--- config.mk ---
export PLATFORM = asap7
export DESIGN_NAME = mac_operand_feeder
export DESIGN_NICKNAME = d
export VERILOG_FILES = /design/src/rtl/mac_pkg.sv /design/src/rtl/mac_operand_buf.sv /design/src/rtl/mac_operand_feeder.sv
export SDC_FILE = /design/constraint.sdc
export NUM_CORES = 1
export LEC_CHECK = 0
export BUFFER_PORTS_ARGS = -buffer_cell BUFx4_ASAP7_75t_R
export CORE_UTILIZATION = 60
export CORNER = TC
export DETAILED_ROUTE_END_ITERATION = 12
export PLACE_DENSITY_LB_ADDON = 0.25
export SLEW_MARGIN = 25
export SYNTH_ARGS = -nofsm -noshare
export SYNTH_HDL_FRONTEND = slang
export SYNTH_SLANG_ARGS = --single-unit
export TNS_END_PERCENT = 100
--- constraint.sdc ---
# times in ps, capacitances in fF
create_clock -name clk -period 649 [get_ports clk]
set_clock_uncertainty 15 [all_clocks]
set_input_delay 64.9 -clock clk [delete_from_list [all_inputs] [get_ports clk]]
set_output_delay 64.9 -clock clk [all_outputs]
set_load 10 [all_outputs]
--- src/rtl/mac_pkg.sv ---
// Shared widths, defaults and state encoding for the mac operand path.
// Lane j of a packed lane bus occupies bits [lane_lo(j) +: OP_W].
package mac_pkg;

  localparam int OP_W       = 8;
  localparam int ACC_W      = 16;
  localparam int N_ELEM_DEF = 25;
  localparam int IDX_W      = 6;

  typedef enum logic [1:0] {
    ST_IDLE   = 2'd0,
    ST_PRIME  = 2'd1,
    ST_STREAM = 2'd2
  } state_e;

  function automatic int lane_lo(input int j);
    return j * OP_W;
  endfunction

endpackage

--- src/rtl/mac_operand_buf.sv ---
// Two N_ELEM x 8 operand register files, one sync write port and
// PARALLEL combinational read ports; out-of-range reads return 0.
module mac_operand_buf
  import mac_pkg::*;
#(
  parameter int N_ELEM   = N_ELEM_DEF,
  parameter int PARALLEL = 1
) (
  input  logic                      clk,
  input  logic                      rst_b,
  input  logic                      we,
  input  logic                      sel,
  input  logic [IDX_W-1:0]          waddr,
  input  logic [OP_W-1:0]           wdata,
  input  logic [PARALLEL*IDX_W-1:0] raddr,
  output logic [PARALLEL*OP_W-1:0]  rdata_a,
  output logic [PARALLEL*OP_W-1:0]  rdata_b
);

  logic [OP_W-1:0] a_q [N_ELEM];
  logic [OP_W-1:0] a_d [N_ELEM];
  logic [OP_W-1:0] b_q [N_ELEM];
  logic [OP_W-1:0] b_d [N_ELEM];

  always_comb begin
    a_d = a_q;
    b_d = b_q;
    for (int i = 0; i < N_ELEM; i++) begin
      if (we && waddr == IDX_W'(i)) begin
        if (sel) b_d[i] = wdata;
        else     a_d[i] = wdata;
      end
    end
  end

  // Reads see the post-write view so a same-cycle write+launch
  // streams the freshly written value.
  always_comb begin
    rdata_a = '0;
    rdata_b = '0;
    for (int p = 0; p < PARALLEL; p++) begin
      for (int i = 0; i < N_ELEM; i++) begin
        if (raddr[p*IDX_W +: IDX_W] == IDX_W'(i)) begin
          rdata_a[lane_lo(p) +: OP_W] = a_d[i];
          rdata_b[lane_lo(p) +: OP_W] = b_d[i];
        end
      end
    end
  end

  always_ff @(posedge clk or negedge rst_b) begin
    if (!rst_b) begin
      a_q <= '{default: '0};
      b_q <= '{default: '0};
    end else begin
      a_q <= a_d;
      b_q <= b_d;
    end
  end

endmodule

--- src/rtl/mac_operand_feeder.sv ---
// Streams buffered A/B operands into a mac under start/done and
// returns the captured accumulator with a one-cycle valid pulse.
module mac_operand_feeder
  import mac_pkg::*;
#(
  parameter int PARALLEL    = 1,
  parameter int N_ELEM      = N_ELEM_DEF,
  parameter int TIMEOUT_CYC = 500
) (
  input  logic                     clk,
  input  logic                     rst_b,
  input  logic                     wr_en,
  input  logic                     wr_sel,
  input  logic [4:0]               wr_addr,
  input  logic [OP_W-1:0]          wr_data,
  input  logic                     go,
  output logic                     busy,
  output logic [PARALLEL*OP_W-1:0] mac_din_a,
  output logic [PARALLEL*OP_W-1:0] mac_din_b,
  output logic                     mac_start,
  input  logic                     mac_done,
  input  logic [ACC_W-1:0]         mac_dout,
  output logic [ACC_W-1:0]         result,
  output logic                     result_valid,
  output logic                     timeout_err
);

  localparam int LW = PARALLEL * OP_W;
  localparam int CW = (TIMEOUT_CYC > 2) ? $clog2(TIMEOUT_CYC) : 1;

  state_e           state_q, state_d;
  logic [IDX_W-1:0] idx_q, idx_d;
  logic [CW-1:0]    cnt_q, cnt_d;
  logic             busy_q, busy_d;
  logic             start_q, start_d;
  logic             rv_q, rv_d;
  logic             terr_q, terr_d;
  logic [LW-1:0]    din_a_q, din_a_d;
  logic [LW-1:0]    din_b_q, din_b_d;
  logic [ACC_W-1:0] res_q, res_d;
  logic             go_q, done_q;

  logic [PARALLEL*IDX_W-1:0] raddr;
  logic [LW-1:0]    rd_a, rd_b;
  logic [IDX_W-1:0] rbase;
  logic             launch, done_rise, wr_ok;

  assign wr_ok     = wr_en & ~busy_q;
  assign launch    = (state_q == ST_IDLE) & go & ~go_q;
  assign done_rise = mac_done & ~done_q;
  assign rbase     = (state_q == ST_IDLE) ? '0 : idx_q;

  always_comb begin
    raddr = '0;
    for (int j = 0; j < PARALLEL; j++)
      raddr[j*IDX_W +: IDX_W] = rbase + IDX_W'(j);
  end

  mac_operand_buf #(
    .N_ELEM   (N_ELEM),
    .PARALLEL (PARALLEL)
  ) u_buf (
    .clk     (clk),
    .rst_b   (rst_b),
    .we      (wr_ok),
    .sel     (wr_sel),
    .waddr   ({1'b0, wr_addr}),
    .wdata   (wr_data),
    .raddr   (raddr),
    .rdata_a (rd_a),
    .rdata_b (rd_b)
  );

  always_comb begin
    state_d = state_q;
    idx_d   = idx_q;
    cnt_d   = cnt_q;
    busy_d  = busy_q;
    start_d = start_q;
    rv_d    = 1'b0;
    terr_d  = terr_q;
    din_a_d = din_a_q;
    din_b_d = din_b_q;
    res_d   = res_q;
    unique case (state_q)
      ST_IDLE: begin
        if (launch) begin
          state_d = ST_PRIME;
          busy_d  = 1'b1;
          terr_d  = 1'b0;
          din_a_d = rd_a;
          din_b_d = rd_b;
          idx_d   = IDX_W'(PARALLEL);
        end
      end
      ST_PRIME: begin
        state_d = ST_STREAM;
        start_d = 1'b1;
        cnt_d   = '0;
      end
      ST_STREAM: begin
        // A done edge on the timeout cycle still counts as success.
        if (done_rise) begin
          res_d   = mac_dout;
          rv_d    = 1'b1;
          start_d = 1'b0;
          busy_d  = 1'b0;
          din_a_d = '0;
          din_b_d = '0;
          state_d = ST_IDLE;
        end else if (cnt_q == CW'(TIMEOUT_CYC - 1)) begin
          terr_d  = 1'b1;
          start_d = 1'b0;
          busy_d  = 1'b0;
          din_a_d = '0;
          din_b_d = '0;
          state_d = ST_IDLE;
        end else begin
          din_a_d = rd_a;
          din_b_d = rd_b;
          cnt_d   = cnt_q + 1'b1;
          if (idx_q < IDX_W'(N_ELEM))
            idx_d = idx_q + IDX_W'(PARALLEL);
        end
      end
      default: state_d = ST_IDLE;
    endcase
  end

  always_ff @(posedge clk or negedge rst_b) begin
    if (!rst_b) begin
      state_q <= ST_IDLE;
      idx_q   <= '0;
      cnt_q   <= '0;
      busy_q  <= 1'b0;
      start_q <= 1'b0;
      rv_q    <= 1'b0;
      terr_q  <= 1'b0;
      din_a_q <= '0;
      din_b_q <= '0;
      res_q   <= '0;
      go_q    <= 1'b0;
      done_q  <= 1'b0;
    end else begin
      state_q <= state_d;
      idx_q   <= idx_d;
      cnt_q   <= cnt_d;
      busy_q  <= busy_d;
      start_q <= start_d;
      rv_q    <= rv_d;
      terr_q  <= terr_d;
      din_a_q <= din_a_d;
      din_b_q <= din_b_d;
      res_q   <= res_d;
      go_q    <= go;
      done_q  <= mac_done;
    end
  end

  assign busy         = busy_q;
  assign mac_start    = start_q;
  assign result_valid = rv_q;
  assign timeout_err  = terr_q;
  assign mac_din_a    = din_a_q;
  assign mac_din_b    = din_b_q;
  assign result       = res_q;

endmodule

==> qor.yml, run 1 <==
critical_path:
  path_depth: 13
  required_ps: 727
  worstSetupStartpointType: "flop"
  r2r_end: "mac_din_b[0]"
  end_kind: "flop"
  cp_cell_sequence: "NAND2x1, AND4x1, BUFx3, AND2x2, OA211x2, OR5x1, OR3x1, AO221x1, AO221x1, OA211x2, OAI22x1, AO211x2, NAND2x1"
  critPathLaunch: "state_q[1]"
  crit_arrival_ps: 681
  max_stage_delay_ps: 88
  cp_slowest_cell: "DFFASRHQNx1"
  reg2reg_from: "state_q[1]"
  worstPathMaxFanout: 13
  ff2ff_setup_slack_ps: 46
  critical_path_class: "reg2reg"
  ff2ff_path_depth: 13
  crit_family: "simple AND/OR/NAND/NOR gates"
  path_buf_inv: 1
  crit_path_end: "mac_din_b[0]"
sta:
  rsz0062_at_grt: "no"
  slew_viol_final: 0
  fmax_mhz: 1660
  hold_ws_ps: 7.19
  period_share_pct: 92.9
  hold_viol_final: 0
  slew_headroom_pct: 16.9
  fin_crit_ps: 603
  setup_viol: 0
  tightest_slew_ps: 266
  setup-tns-final_ps: 0
clock_tree:
  cts_buffers: 25
  cts.sinks: 455
  path_clk_slew_ps: 19
  clk_latency_ps: 103
  cts_tree: "done"
  post_cts.repair.setup_buffers: 0
  htreeDepth: 1
  clk_path_buf_depth: 3
  root_buffer: "BUFx8"
finish:
  diodes: 0
  drive_gt1_share_pct: 32.0
  final_nets: 2797
  fin_util_pct: 67.1
  syn_to_final_growth_pct: 10.2
logic_synthesis:
  yosysWarnings: 1
  ys.flop_type: "DFFASRHQNx1"
  async_flop_share_pct: 100
  yosysSeqAreaShare_pct: 49.7
  synthCells: 2320
  yosys_register_bits: 455
  syn_area_sq_um: 347
  synth.distinct_cells: 43
  syn_avg_cell_area_sq_um: 0.150
floorplan:
  fp.dieArea_sq_um: 679
  rows: 88
  die_w_microns: 26.1
  start_util_pct: 60.8
  core_area_sq_um: 571
  die_h_microns: 26.1
  io_pins: 71
power:
  clkPwrFrac_pct: 24.0
  peakVddDrop_uv: 2720
  swShare_pct: 34.4
  power.density_nw_per_um2: 6570
  p_leak_uw: 0.311
  total_power_uw: 2520
  netSwitchingPower_uw: 865
  p_comb_share_pct: 36.3
  pwr-share-seq_pct: 39.7
  p_int_uw: 1650
drt:
  drc: 0
  wl_m3_microns: 4360
  postRouteAntennaNets: 0
  first_iter_violations: 906
  wl_m2_microns: 2660
  wl_per_cell_microns: 2.92
  viasPerCell: 8.55
  drt_first_pass_iters: 4
  wirelength_microns: 8630
  vias: 25300
  wl_m4_microns: 1300
placed_design:
  gp_congestion: 0.636
  io_buffers: 70
  dp.final_hpwl_microns: 5780
global_routing:
  grt_start_max_net_pins: 138
  overflow: 0
  track_usage_pct: 15.0
  grt_pass1_wl_microns: 12800
  grt_pass1_vias: 21700
run:
  drv_cap: 0
status:
  status: "finished clean"
hold_path:
  hold_path_class: "in2reg"
==> power by group through the flow <==
stage	clock network [uW]	logic, uW	registers (uW)
after floorplan	0	725	1000
after global placement	0	888	1010
after detailed placement	0	894	1020
after CTS	601	901	999
after global routing	625	941	1000
final	603	914	998
==> how the worst min path moves through the flow <==
| stage | slack (ps) | endpoint | cells past startpoint | from |
|---|---|---|---|---|
| global route | 7 | result[11] | 4 | mac_dout[11] |
| CTS | 6 | result[14] | 4 | mac_dout[14] |
| floorplan | 29 | busy | 0 | rst_b |
| detailed placement | 39 | u_buf.b_q[183] | 1 | u_buf.b_q[183] |
| finish | 7 | result[14] | 4 | mac_dout[14] |
| global placement | 39 | u_buf.a_q[179] | 1 | u_buf.a_q[179] |
==> routing by layer <==
layer | vias to the layer above | GRT usage, % | part of all wire, %
M1 | 8494 | - | -
M2 | 14100 | 35.6 | 31
M3 | 2440 | 31.2 | 50
M4 | 238 | 3.35 | 15
M5 | 8 | 3.34 | 3.6
M6 | 2 | 0 | 0.035
M7 | - | 0 | 0.012
==> flip-flops by register name (all words and copies together), names as in the netlist <==
name          count
state_q           2
timeout_err       1
u_buf.b_q       200
busy              1
cnt_q             9
mac_din_a         8
go_q              1
result           16
done_q            1
result_valid      1
idx_q             6
u_buf.a_q       200
mac_din_b         8
mac_start         1
==> worst min-delay path, stage by stage <==
cell	delay [ps]
BUFx2	15
BUFx4	24
BUFx2	18
AO21x1	20
==> cell families after synthesis <==
kind of cell | after synthesis | synth area share [%]
AO/OA/AOI/OAI | 837 | 26.5
AND/OR/NAND/NOR | 670 | 17.3
flip-flops | 455 | 49.7
buffers and inverters | 352 | 6.28
XOR/XNOR | 5 | 0.231
other | 1 | 0.0126
==> area by class of cell <==
| class | instances | area (sq um) |
|---|---|---|
| fillers | 2771 | 188 |
| flip-flops and latches | 455 | 172 |
| repair buffers | 158 | 15.4 |
| tie cells | 455 | 19.9 |
| well taps | 176 | 5.13 |
| inverters | 155 | 6.79 |
| clock buffers | 38 | 9.59 |
| multi-input cells | 1512 | 153 |
| clock inverters | 6 | 0.569 |
==> metrics by stage <==
step	setup slack, ps	cells	area (sq um)
3_5_place_dp	50.4	2870	369
5_1_grt	40.0	2955	383
4_1_cts	60.6	2952	382
3_3_place_gp	52.8	2870	369
2_1_floorplan	138	2774	367
6_report	46.2	2955	383
==> layout by cell type (no fill, tap or decap), drive strengths merged, types with 2 or more instances in the layout <==
cell type and instances:
OR3 107, OA33 2, DFFASRHQN 455, OAI22 16
AO211 7, XOR2 2, XNOR2 3, OA21 475
OR4 28, AO21 101, OAI21 23, AND3 37
BUF 196, OR2 32, OA22 11, AND2 86
NOR2 21, TIEHI 455, NAND2 321, AO221 60
AO32 35, AOI21 32, AOI22 6, AND4 17
INV 161, AOI221 2, OA31 3, OR5 15
AND5 5, OA211 60
==> cells in the mapped netlist (17+ instances only) <==
library cell	count	share of area [%]
AND2x2	86	2.2
OAI21x1	23	0.77
AND4x1	17	0.50
NAND2x1	320	8.1
OA21x2	475	14
OA211x2	60	2.0
AND3x1	37	0.93
NOR2x1	20	0.50
AO221x1	60	2.5
OR2x2	32	0.81
OR3x1	106	2.7
BUFx2	185	3.9
OR4x1	28	0.82
AOI21x1	32	1.1
AO21x1	101	2.5
DFFASRHQNx1	455	50
AO32x1	35	1.2
INVx1	154	1.9
==> what timing repair did <==
action                                  CTS  global route
endpoints found under the hold margin   136            17
hold buffers                             38             1
endpoints found under the setup margin    0             0
(Power assumes the default switching activity.)
==> inputs of run 2 (changes only) <==
--- a/config.mk
+++ b/config.mk
@@ -10,6 +10,7 @@
 export CORNER = TC
 export DETAILED_ROUTE_END_ITERATION = 12
 export PLACE_DENSITY_LB_ADDON = 0.25
+export RECOVER_POWER = 50
 export SLEW_MARGIN = 25
 export SYNTH_ARGS = -nofsm -noshare
 export SYNTH_HDL_FRONTEND = slang
==> run 2 against run 1 <==
  * The flow now finishes with violations (capacitance limit, slew limit)
  * Utilization is 0.23 points lower
  * Die area unchanged
  * Routed wire length about the same
  * Total power barely moved
  * Combinational power hardly changed
  * Non-clock buffer count unchanged
  * Worst setup slack got worse by 12 ps
  * Sequential share of layout area grew 0.16 points
  * Hold slack gained 0.90 ps
  * Critical path type unchanged
  * Largest power group unchanged
  * Highest routed layer is now M6
==> qor.yml, run 2 (synthesis gave the netlist of run 1 again) <==
sta:
  setup_viol: 0
  tightest_slew_ps: 572
  setup_ws_ps: 34.1
  period_share_pct: 94.7
  fmax_mhz: 1630
  slew_viol_final: 298
  rsz0062_at_grt: "no"
  setup-tns-final_ps: 0
  hold_viol_final: 0
  fin_crit_ps: 615
  slew_headroom_pct: -78.9
global_routing:
  grt_start_max_net_pins: 138
  grt_pass1_vias: 21700
  overflow: 0
  grt_pass1_wl_microns: 12800
  track_usage_pct: 15.0
floorplan:
  fp.dieArea_sq_um: 679
  io_pins: 71
  die_h_microns: 26.1
  rows: 88
  die_w_microns: 26.1
  core_area_sq_um: 571
  start_util_pct: 60.8
critical_path:
  worstPathMaxFanout: 17
  reg2reg_from: "busy"
  end_kind: "flop"
  crit_arrival_ps: 686
  worstSetupStartpointType: "flop"
  critical_path_class: "reg2reg"
  required_ps: 720
  critPathLaunch: "busy"
drt:
  drt_first_pass_iters: 4
  postRouteAntennaNets: 0
  vias: 25300
  wl_per_cell_microns: 2.92
  drc: 0
  first_iter_violations: 974
  viasPerCell: 8.54
  wirelength_microns: 8630
clock_tree:
  cts.sinks: 455
  path_clk_slew_ps: 18
  clk_path_buf_depth: 3
  htreeDepth: 1
  cts_tree: "done"
  post_cts.repair.setup_buffers: 0
  cts_buffers: 25
  root_buffer: "BUFx8"
  clk_latency_ps: 102
finish:
  final_common_cell: "OA21x2"
  syn_to_final_growth_pct: 9.86
  final_cell_mix: "475 x OA21x2, 455 x DFFASRHQNx1, 455 x TIEHIx1"
  drive_gt1_share_pct: 32.0
  final_nets: 2797
  diodes: 0
hold_path:
  hold_path_class: "in2reg"
  min_from: "mac_dout[11]"
status:
  status: "complete, but fails checks"
  violations: "capacitance limit, slew limit"
power:
  p_leak_uw: 0.309
  peakVddDrop_uv: 2710
  power.density_nw_per_um2: 6590
placed_design:
  dpl_worst_slack_ps: 50.4
  dp.final_hpwl_microns: 5780
  gp_congestion: 0.636
  io_buffers: 70
run:
  drv_cap: 1
-- run 2: cell types whose count changed in the layout (fill, tap and decap cells not counted) --
cell     before  now
BUFx10        6    5
BUFx12        1    0
BUFx2        42   49
BUFx24        2    0
BUFx6f        2    0
BUFx8         8    7
NAND2x1     320  321
NAND2x2       1    0
-- run 2: cell type report --
type | count | area (sq um)
clock buffers | 38 | 9.59
clock inverters | 6 | 0.569
fillers | 2786 | 189
inverters | 155 | 6.79
multi-input cells | 1512 | 153
flip-flops and latches | 455 | 172
well taps | 176 | 5.13
tie cells | 455 | 19.9
repair buffers | 158 | 14.2
-- run 2: where the power goes --
group | internal [uW] | switching (uW) | total, uW | leakage (uW)
logic | 403 | 507 | 911 | 0.207
clock network | 312 | 292 | 604 | 0.0154
registers | 934 | 65.1 | 999 | 0.0862
total | 1650 | 864 | 2510 | 0.309
-- run 2: routing by layer --
metal | up-vias | wire (microns) | global-route usage (%)
M3 | 2437 | 4360 | 31.2
M1 | 8494 | - | -
M5 | 6 | 320 | 3.34
M6 | 0 | 26 | 0
M7 | - | 0 | 0
M2 | 14100 | 2620 | 35.6
M4 | 244 | 1300 | 3.35
-- run 2: worst paths after layout --
kind | end | slack (ps) | cells past startpoint
min reg2reg | u_buf.b_q[183] | 39 | 1
max reg2reg | mac_din_a[6] | 34 | 13
max in group asynchronous | u_buf.b_q[154] | 277 | 5
max | mac_din_a[6] | 34 | 13
min in group asynchronous | u_buf.a_q[41] | 52 | 4
min | result[11] | 8 | 4
-- run 2: repair_timing --
| action | CTS | global route |
|---|---|---|
| hold buffers | 38 | 1 |
| hold endpoints to repair | 136 | 17 |
| setup endpoints to repair | 0 | 0 |
-- run 2: through the flow --
stage          instances  total power [uW]  util [%]  cell area, sq um  hold slack, ps
4_1_cts             2952              2500      66.9               382            6.18
3_3_place_gp        2870              1900      64.6               369            38.9
2_1_floorplan       2774              1730         -               367            28.7
3_5_place_dp        2870              1910      64.6               369            39.1
5_1_grt             2955              2570      66.8               382            7.04
6_report            2955              2510      66.8               382            8.08
-- run 2: worst max-delay path, stage by stage, from the launching register on --
cell	delay, ps
DFFASRHQNx1	75
NAND2x1	65
OR4x1	73
NOR2x1	43
BUFx3	36
OA21x2	28
AO32x1	28
AO221x1	35
OR4x1	41
AO221x1	31
AO221x1	32
AO221x1	32
AO221x1	30
AO221x1	29
==> inputs of run 3 (changes only) <==
==> constraint.sdc (replaced) <==
# times in ps, capacitances in fF
create_clock -name clk -period 649 [get_ports clk]
set_clock_uncertainty 15 [all_clocks]
set_input_delay 97.35 -clock clk [delete_from_list [all_inputs] [get_ports clk]]
set_output_delay 97.35 -clock clk [all_outputs]
set_load 10 [all_outputs]
==> run 3 against run 2 <==
  * The flow finishes with violations (slew limit)
  * Non-clock buffer count down 26
  * Die area unchanged
  * Total power down 0.45%
  * Sequential power about the same
  * Via count about the same
  * Hold slack better by 2.4 ps
  * Critical path type unchanged
==> qor.yml, run 3 (synthesis gave the netlist of run 1 again) <==
status:
  status: "complete, but fails checks"
  violations: "slew limit"
power:
  power.density_nw_per_um2: 6590
  netSwitchingPower_uw: 854
  p_comb_share_pct: 36.3
  total_power_uw: 2500
  pwr-share-seq_pct: 39.9
  p_int_uw: 1650
  swShare_pct: 34.1
  p_leak_uw: 0.308
  clkPwrFrac_pct: 23.9
  peakVddDrop_uv: 2650
global_routing:
  grt_pass1_vias: 21800
  grt_start_max_net_pins: 152
  track_usage_pct: 15.0
  grt_pass1_wl_microns: 12800
  overflow: 0
finish:
  final_common_cell: "OA21x2"
  final_cell_mix: "475 x OA21x2, 455 x DFFASRHQNx1, 455 x TIEHIx1"
  stdcell_area_sq_um: 380
  syn_to_final_growth_pct: 9.39
  final_nets: 2771
  drive_gt1_share_pct: 31.4
  diodes: 0
drt:
  postRouteAntennaNets: 0
  wirelength_microns: 8620
  vias: 25300
  wl_m3_microns: 4370
  drt_first_pass_iters: 4
  first_iter_violations: 867
  wl_per_cell_microns: 2.94
  viasPerCell: 8.62
  wl_m4_microns: 1290
  wl_m2_microns: 2620
  drc: 0
sta:
  setup-tns-final_ps: 0
  slew_headroom_pct: -31.6
  hold_viol_final: 0
  fmax_mhz: 1640
  setup_viol: 0
  slew_viol_final: 207
  period_share_pct: 94.0
  tightest_slew_ps: 421
  rsz0062_at_grt: "no"
  fin_crit_ps: 610
floorplan:
  fp.dieArea_sq_um: 679
  die_h_microns: 26.1
  io_pins: 71
  core_area_sq_um: 571
  rows: 88
  start_util_pct: 60.8
  die_w_microns: 26.1
placed_design:
  gp_congestion: 0.635
  io_buffers: 70
  postPlaceCellArea_sq_um: 370
  dp.final_hpwl_microns: 5890
critical_path:
  cp_cell_sequence: "NAND2x1, OR5x1, BUFx3, OAI21x1, OA211x2, OR4x1, OR5x1, AO221x1, AO221x1, OA211x2, OAI22x1, AO211x2, NAND2x1"
  ff2ff_setup_slack_ps: 39
  reg2reg_from: "busy"
  end_kind: "flop"
  r2r_end: "mac_din_b[2]"
  ff2ff_path_depth: 13
  cp_slowest_cell: "OR5x1"
  max_stage_delay_ps: 84
  worstPathMaxFanout: 17
  required_ps: 722
  critical_path_class: "reg2reg"
  worstSetupStartpointType: "flop"
  crit_arrival_ps: 683
clock_tree:
  cts.sinks: 455
  cts_buffers: 25
  cts_tree: "done"
  clk_path_buf_depth: 3
  path_clk_slew_ps: 18
  root_buffer: "BUFx8"
  post_cts.repair.setup_buffers: 0
  htreeDepth: 1
  clk_latency_ps: 100
hold_path:
  hold_depth: 2
  hold_path_class: "in2reg"
  min_from: "mac_dout[8]"
  holdPathEnd: "result[8]"
run:
  drv_cap: 0
-- run 3: cell types whose count changed in the layout (fill, tap and decap cells not counted) --
| cell | previous run | this run |
|---|---|---|
| BUFx2 | 49 | 19 |
| INVx3 | 3 | 2 |
| BUFx3 | 44 | 47 |
| BUFx10 | 5 | 3 |
| BUFx4 | 69 | 70 |
| INVx6 | 1 | 0 |
| BUFx8 | 7 | 9 |
| BUFx6f | 0 | 3 |
-- run 3: layer usage --
metal | GRT usage, % | up-vias | part of all wire (%)
M5 | 3.22 | 6 | 3.7
M3 | 31.3 | 2529 | 51
M6 | 0 | 0 | 0.15
M2 | 35.3 | 14000 | 30
M1 | - | 8443 | -
M4 | 3.61 | 241 | 15
M7 | 0 | - | 0
-- run 3: repair_timing --
| action | in CTS | in global routing |
|---|---|---|
| resized for setup | 0 | 0 |
| endpoints found under the hold margin | 57 | 0 |
| hold buffers | 3 | 0 |
-- run 3: area by class of cell --
class,instances,area (sq um)
multi-input cells,1512,153
tie cells,455,19.9
well taps,176,5.13
fillers,2815,191
clock buffers,41,9.75
inverters,155,6.79
repair buffers,132,12.6
flip-flops and latches,455,172
clock inverters,4,0.379
-- run 3: worst max path at each step --
| stage | from | endpoint | depth (start not counted) | slack, ps |
|---|---|---|---|---|
| final | busy | mac_din_b[2] | 13 | 39 |
| after global routing | busy | mac_din_b[2] | 13 | 24 |
| after CTS | state_q[0] | mac_din_b[0] | 13 | 58 |
| after detailed placement | wr_sel | mac_din_b[2] | 13 | 46 |
| after global placement | wr_addr[2] | mac_din_b[2] | 14 | 49 |
| after floorplan | wr_addr[0] | mac_din_a[2] | 14 | 110 |
-- run 3: metrics by stage --
stage	setup slack (ps)	util (%)	hold slack (ps)	std cells
6_report	39.1	66.6	10.5	2930
5_1_grt	24.4	66.6	3.98	2930
4_1_cts	58.4	66.6	5.24	2926
3_5_place_dp	46.4	64.8	38.6	2878
3_3_place_gp	48.9	64.8	38.4	2878
2_1_floorplan	110	-	37.3	2774
-- run 3: power by group through the flow --
stage / combinational, uW / clock, uW / sequential (uW)
after floorplan: 725 / 0 / 1000
after global placement: 891 / 0 / 1010
after detailed placement: 897 / 0 / 1020
after CTS: 901 / 597 / 998
after global routing: 937 / 619 / 1000
final: 907 / 597 / 998
-- run 3: worst max-delay path: cells and delay by family, from the launching register on --
kind | cells | cell delay (ps)
and+or+nand+nor | 5 | 244
AOI/OAI and AO/OA | 7 | 212
DFF | 1 | 81
buffers and inverters | 1 | 43
